## src/rtl/efuses_read_sm.sv

```systemverilog
// rtl/efuses_read_sm.sv - eFuse macro serial read-out controller
// Drives CSB/SCLK through a 32-bit read and captures DOUT LSB-first.
module efuses_read_sm #(
  parameter int SETUP_CYC = 4,
  parameter int HOLD_CYC  = 4
) (
  input  logic        clk,
  input  logic        rst,
  input  logic        start,
  input  logic [3:0]  TCKHP,
  input  logic        DOUT,
  output logic        CSB,
  output logic        SCLK,
  output logic        PGM,
  output logic [31:0] data,
  output logic        valid,
  output logic        busy
);

  // cnt must cover a full half period as well as the setup/hold preloads
  localparam int CMAX_A = (SETUP_CYC - 1 > 15) ? SETUP_CYC - 1 : 15;
  localparam int CMAX   = (HOLD_CYC - 1 > CMAX_A) ? HOLD_CYC - 1 : CMAX_A;
  localparam int CW     = $clog2(CMAX + 1);

  localparam logic [CW-1:0] SETUP_LD = CW'(SETUP_CYC - 1);
  localparam logic [CW-1:0] HOLD_LD  = CW'(HOLD_CYC - 1);
  localparam logic [CW-1:0] CNT_ONE  = CW'(1);

  typedef enum logic [2:0] {
    IDLE    = 3'd0,
    SETUP   = 3'd1,
    SCLK_HI = 3'd2,
    SCLK_LO = 3'd3,
    HOLD    = 3'd4
  } state_t;

  state_t        state;
  logic [CW-1:0] cnt;
  logic [3:0]    hp;
  logic [4:0]    bit_cnt;
  logic [31:0]   shift;

  always_ff @(posedge clk) begin
    if (rst) begin
      state   <= IDLE;
      cnt     <= '0;
      hp      <= '0;
      bit_cnt <= '0;
      shift   <= '0;
      CSB     <= 1'b1;
      SCLK    <= 1'b0;
      PGM     <= 1'b0;
      data    <= '0;
      valid   <= 1'b0;
      busy    <= 1'b0;
    end else begin
      valid <= 1'b0;
      PGM   <= 1'b0;
      case (state)
        IDLE: begin
          if (start) begin
            CSB     <= 1'b0;
            busy    <= 1'b1;
            hp      <= TCKHP;
            bit_cnt <= '0;
            cnt     <= SETUP_LD;
            state   <= SETUP;
          end
        end
        SETUP: begin
          if (cnt != '0) begin
            cnt <= cnt - CNT_ONE;
          end else begin
            SCLK  <= 1'b1;
            cnt   <= CW'(hp);
            state <= SCLK_HI;
          end
        end
        SCLK_HI: begin
          // DOUT is captured on the edge that drops SCLK (last high cycle)
          if (cnt != '0) begin
            cnt <= cnt - CNT_ONE;
          end else begin
            shift[bit_cnt] <= DOUT;
            SCLK           <= 1'b0;
            cnt            <= CW'(hp);
            state          <= SCLK_LO;
          end
        end
        SCLK_LO: begin
          if (cnt != '0) begin
            cnt <= cnt - CNT_ONE;
          end else if (bit_cnt == 5'd31) begin
            cnt   <= HOLD_LD;
            state <= HOLD;
          end else begin
            bit_cnt <= bit_cnt + 5'd1;
            SCLK    <= 1'b1;
            cnt     <= CW'(hp);
            state   <= SCLK_HI;
          end
        end
        HOLD: begin
          if (cnt != '0) begin
            cnt <= cnt - CNT_ONE;
          end else begin
            CSB   <= 1'b1;
            data  <= shift;
            valid <= 1'b1;
            busy  <= 1'b0;
            state <= IDLE;
          end
        end
        default: begin
          state   <= IDLE;
          cnt     <= '0;
          hp      <= '0;
          bit_cnt <= '0;
          shift   <= '0;
          CSB     <= 1'b1;
          SCLK    <= 1'b0;
          data    <= '0;
          valid   <= 1'b0;
          busy    <= 1'b0;
        end
      endcase
    end
  end

endmodule

```

## config.mk

```make
export PLATFORM = ihp-sg13g2
export DESIGN_NAME = efuses_read_sm
export DESIGN_NICKNAME = d
export VERILOG_FILES = /design/src/rtl/efuses_read_sm.sv
export SDC_FILE = /design/constraint.sdc
export NUM_CORES = 1
export LEC_CHECK = 0
export BUFFER_PORTS_ARGS = -buffer_cell sg13g2_buf_2
export CORE_MARGIN = 30
export CORE_UTILIZATION = 45
export CTS_CLUSTER_SIZE = 8
export DETAILED_ROUTE_END_ITERATION = 8
export PLACE_DENSITY = 0.66
export REMOVE_ABC_BUFFERS = 1
export SYNTH_ARGS = -nofsm -noshare
export SYNTH_HDL_FRONTEND = slang
export SYNTH_SLANG_ARGS = --single-unit
export TNS_END_PERCENT = 1
```

## constraint.sdc

```tcl
create_clock -name clk -period 1.5 [get_ports clk]
set_clock_uncertainty 0.15 [all_clocks]
set_input_delay 0.15 -clock clk [delete_from_list [all_inputs] [get_ports clk]]
set_output_delay 0.15 -clock clk [all_outputs]
set_load 0.03 [all_outputs]
```

**After elaboration in Yosys (flattened, before gate mapping)**

Cells that the tools add are included.

- Bits in registers: 84
- Input port bits: 8
- Output and inout bits: 37

- $add $sub $neg: 2
- $lt $le $gt $ge: 2
- Equal/unequal tests: 12
- Muxes and demuxes: 36
- Bitwise operators: 7
- Reduce and logical (&&, ||, !) cells: 19

Operators with widths:

| operator | number |
|---|---|
| $pmux W32 S2 | 2 |
| $mux W32 | 2 |
| $bwmux W32 | 1 |
| $mux W4 | 6 |
| $mux W3 | 6 |
| $pmux W4 S4 | 1 |
| $mux W5 | 3 |
| $pmux W3 S5 | 1 |
| $pmux W5 S3 | 1 |
| $ne A2 B2 Y1 const B | 7 |
| $reduce_or A4 Y1 | 3 |
| $reduce_and A5 Y1 | 2 |
| $mux W1 | 8 |
| $pmux W4 S2 | 1 |
| $reduce_and A2 Y1 | 4 |
| $not A1 Y1 | 7 |
| $eq A3 B2 Y1 const B | 2 |
| $lt A5 B6 Y1 const B | 1 |
| $pmux W1 S3 | 2 |
| $reduce_or A2 Y1 | 3 |
| $reduce_or A3 Y1 | 2 |
| $add A5 B1 Y5 const B | 1 |
| $demux W1 S5 | 1 |
| $eq A5 B5 Y1 const B | 1 |
| other kinds (10) | 10 |

**Depth between registers and ports, before layout**

- Depth after elaboration: 7
- Mapped depth: 7
- Gate-level depth less buffers: 5

**Worst setup path after synthesis**

OpenSTA, ideal clock, no wires.

- Kind: reg-to-reg
- Start point: reg cnt[0]
- End point: reg shift[26]
- Setup time: 133 ps
- Arrival time: 989 ps
- Required time: 1217 ps
- Path slack: 228 ps
- Stages on the path, launching flop included: 6
- Buffers on the path: 1
- Cells stage by stage: dfrbpq_1 or4_1 buf_4 nor3_2 nand2_2 o21ai_1

- Word-level cells in the longest chain between the ends: 3

Ends and longest elaborated chain:

| item | line | source |
|---|---|---|
| start: declaration | 38 | `logic [CW-1:0] cnt;` |
| start signal: assignment | 72 | `cnt <= cnt - CNT_ONE;` |
| start signal: assignment | 75 | `cnt <= CW'(hp);` |
| start signal: assignment | 82 | `cnt <= cnt - CNT_ONE;` |
| $reduce_bool A4 Y1 | 81 | `if (cnt != '0) begin` |
| $ne A2 B2 Y1 (no line) | n/a |  |
| $reduce_and A2 Y1 (no line) | n/a |  |
| end signal: assignment | 49 | `shift <= '0;` |
| end signal: indexed assignment | 84 | `shift[bit_cnt] <= DOUT;` |
| end signal: assignment | 119 | `shift <= '0;` |
| end: declaration | 41 | `logic [31:0] shift;` |

Every way passes these cells.
A chain may end at the register's enable or synchronous reset.

**Worst setup path in the final report**

- Start point: reg cnt[0]
- End point: reg cnt[0]

- Word-level cells in the longest chain between the ends: 3
- Elaborated cells between the ends (all ways): 8
- Classes of those cells: add/sub (1); eq/ne (1); mux (4); reduce/logical (2)

Ends and longest elaborated chain:

| item | line |
|---|---|
| $sub A4 B1 Y4 / $reduce_bool A4 Y1 (equally long branches) | n/a |
| $mux W4 (tied with other cells) | 71, 81 |
| $pmux W4 S4 / $reduce_and A2 Y1 (equally long branches) | n/a |

Parallel ways exist; a longest one is shown, timed or not. The select of a mux whose other input is x is not followed.

==> results by group <==
Pwr
  • Power Density: roughly 540 nW/µm²
  • Switch Pwr: 0.000851 W
  • Sequential group share of total power: roughly 64%
  • Final Power: roughly 0.005 W
  • Peak supply drop: 0.00638 V
  • Net Sw Frac: 17.3%
  • P_int: 0.00405 W
  • Leak Pwr: about 450 nW
  • Part of the power in combinational logic: 7.5%
  • Clock share of power: 28.9%

Worst setup path
  • Critical Path AT: roughly 1500 ps
  • Flop-to-flop setup slack: about 91 ps
  • Reg-to-reg endpoint: cnt[0]$_SDFFE_PP0P_
  • Reg-to-Reg Start: cnt[0]$_SDFFE_PP0P_
  • Worst R2R Path Depth: 5
  • Crit path max fanout: 7
  • CP required: between 1500 and 2000 ps
  • Setup crit end kind: flop
  • Critical Path Sink: cnt[0]$_SDFFE_PP0P_
  • Startpoint Class: flop
  • Crit path launch: cnt[0]$_SDFFE_PP0P_
  • Critical path class: reg2reg

Detailed routing
  • Initial DRT Pass Iterations: 4
  • Vias: around 3500
  • Iter 0 DRT Violations: 140
  • DRT antenna net count: 0
  • Drt drc: 0
  • Drt via density: between 5 and 6
  • Wire per inst: about 22 µm
  • Final WL: 13700 µm

Floorplan
  • Starting Density: a little under half
  • Die X: about 190 µm
  • Num rows: 33
  • Die area: about 35000 µm²
  • Ports: 45
  • Core area: roughly 16000 µm²
  • Tap cells: 0
  • Die height: approximately 190 µm

STA
  • Slew headroom: 88.4%
  • Worst-Margin Slew: 290 ps
  • Sum of negative setup slack: 0 ps
  • Max Clk Rate: approximately 700 MHz
  • Final period util: 93.9%
  • Fin crit period: roughly 1400 ps
  • Max-slew violations: 0
  • Hold Vio Cnt, Final: 0
  • Setup ws final: about 90 ps
  • Endpoints failing setup: 0
  • Max-fanout violation count: 1

Synthesis
  • Post-Syn Area: 7190 µm²
  • Post-synthesis compound-gate area fraction: between 20 and 25%
  • Main combinational cell family by area after synthesis: compound AO/OA/AOI/OAI gates
  • Post-synthesis mux area share: less than 1%
  • Syn Inst Count: ~430
  • Syn_area_per_cell: between 15 and 20 µm²
  • #FFs+latches synth: 84
  • XOR/XNOR share of the synthesized area: 0%
  • Top_reg_cell synth: dfrbpq_1
  • Post-synth cell types: 34
  • Sequential element share of the synthesized area: between 50% and 60%
  • Simple-Gate Fraction of Synth Area: between 10% and 20%
  • Warnings, synthesis: 1

CTS
  • TritonCTS clock tree: built
  • Clock transition at the registers of the reported paths: about 40 ps
  • # H-tree levels: 4
  • Clock Tree Root: buf_4
  • CTS buffer count: 17
  • Worst skew pair latency: ~340 ps
  • Clk sinks: 84
  • Maximum buffer depth of the clock tree: 2

Final layout
  • Synth-to-Final Area Change: 26.3%
  • ANT cells: 0
  • Layout Utilization: between 50 and 60%
  • Non-filler cells, final: ~630
  • Nets: 626
  • Fillers: between 800 and 900
  • Share of layout cells above drive strength 1: 15.6%

GRT
  • Vias in the first global route: ~3500
  • Grt ovf: 0
  • Largest net degree at the start of global routing: 17
  • Total GRT Usage: under 10%
  • Initial antenna violation count: 0
  • First-pass GRT wire length: ~22000 µm

Flow run
  • Max cap viols: 0

Hold path
  • Min-Delay Path Class: reg2reg
  • Hold Crit Depth: 2

Outcome
  • Failing checks: fanout limit
  • Status: complete, but fails checks

Placed design
  • Setup WS pre-CTS: 24.1 ps
  • IO buf count: 43
  • DP HPWL: a little over 10000 µm
  • GPL Wtd Cong: around 0.48
  • Placed cells: ~580
==> how the worst min path moves through the flow <==
| stage | startpoint | endpoint | slack (ps) |
|---|---|---|---|
| floorplan | rst | cnt[3]$_SDFFE_PP0P_ | 50 |
| global route | shift[11]$_SDFFE_PP0P_ | data[11]$_SDFFE_PP0P_ | 140 |
| detailed placement | SCLK$_SDFFE_PP0P_ | SCLK$_SDFFE_PP0P_ | 130 |
| global placement | SCLK$_SDFFE_PP0P_ | SCLK$_SDFFE_PP0P_ | 130 |
| CTS | shift[13]$_SDFFE_PP0P_ | shift[13]$_SDFFE_PP0P_ | 150 |
| finish | SCLK$_SDFFE_PP0P_ | SCLK$_SDFFE_PP0P_ | 140 |
==> timing repair <==
item,CTS,global route
endpoints found under the hold margin,11,0
hold buffers,8,0
setup buffers,0,9
gates resized for setup,0,15
endpoints found under the setup margin,0,54
==> sequential cells by signal (all words and copies together), names as in the netlist <==
name / count
valid: 1
bit_cnt: 5
data: 32
SCLK: 1
CSB: 1
hp: 4
state: 3
shift: 32
busy: 1
cnt: 4
==> synthesized netlist by cell type (all sizes together) (4+ instances only) <==
cell	instances	share of area [%]
a21oi	43	5.4
a22oi	39	5.9
and2	4	0.50
buf	28	3.3
dfrbpq	84	57
inv	41	3.1
nand2	28	3.0
nand2b	6	0.76
nand3	6	0.76
nand3b	5	0.88
nor2	29	3.0
nor2b	8	1.1
nor3	5	0.93
o21ai	80	10
or2	8	1.0
==> logic make-up (layout without fill, tap and decap cells) <==
logic type             after synthesis  in the layout
other                                2             85
buffers and inverters               69            183
AO/OA/AOI/OAI                      166            166
multiplexers                         1              1
AND/OR/NAND/NOR                    109            109
flip-flops                          84             84
==> power by group through the flow <==
| stage | Clock (W) | Combinational (W) | Sequential, W |
|---|---|---|---|
| final | 0.00142 | 0.000370 | 0.00312 |
| after global routing | 0.00154 | 0.000410 | 0.00312 |
| after floorplan | 0 | 0.000203 | 0.00315 |
| after CTS | 0.00146 | 0.000342 | 0.00311 |
| after detailed placement | 0 | 0.000325 | 0.00315 |
| after global placement | 0 | 0.000319 | 0.00315 |
==> metrics by stage <==
step | hold slack, ps | area, µm²
final | 142 | 9080
after global routing | 137 | 9080
after CTS | 147 | 8960
after detailed placement | 134 | 8370
after global placement | 127 | 8370
after floorplan | 52.7 | 7560
==> area by class of cell <==
type | instances | area [µm²] | area share [%]
Sequential cell | 84 | 4120 | 45.4
Multi-Input combinational cell | 276 | 2610 | 28.8
Timing Repair Buffer | 113 | 1050 | 11.6
Tie cell | 85 | 617 | 6.79
Clock buffer | 17 | 392 | 4.31
Inverter | 41 | 223 | 2.46
Clock inverter | 12 | 65.3 | 0.719
==> worst max-delay path, cell delays in order (launching register included) <==
cell      delay, ps
dfrbpq_2        210
or4_1           300
buf_2           150
nor4_1          230
a21oi_1          80
a221oi_1        150
==> routing by layer <==
metal / up-vias / track usage [%] / wire length [µm]
Metal5: - / 0 / 0
Metal4: 0 / 0.0258 / 409
Metal3: 83 / 8.72 / 6030
Metal2: 1559 / 13.5 / 7290
Metal1: 1869 / - / -
==> cell usage in the layout, fill, tap and decap left out, types with 4 or more instances in the layout <==
master,count
tiehi,84
dlygate4sd3_1,8
a22oi_1,39
nor2_1,27
and2_1,4
o21ai_1,80
nand3_1,6
buf_1,40
nand2_2,5
nor2b_1,7
nand2b_1,6
a21oi_1,43
or2_1,7
buf_8,17
nand3b_1,5
dfrbpq_1,81
inv_1,53
buf_2,59
buf_4,6
nand2_1,23
Note: power is estimated with default switching activity, not from simulation.
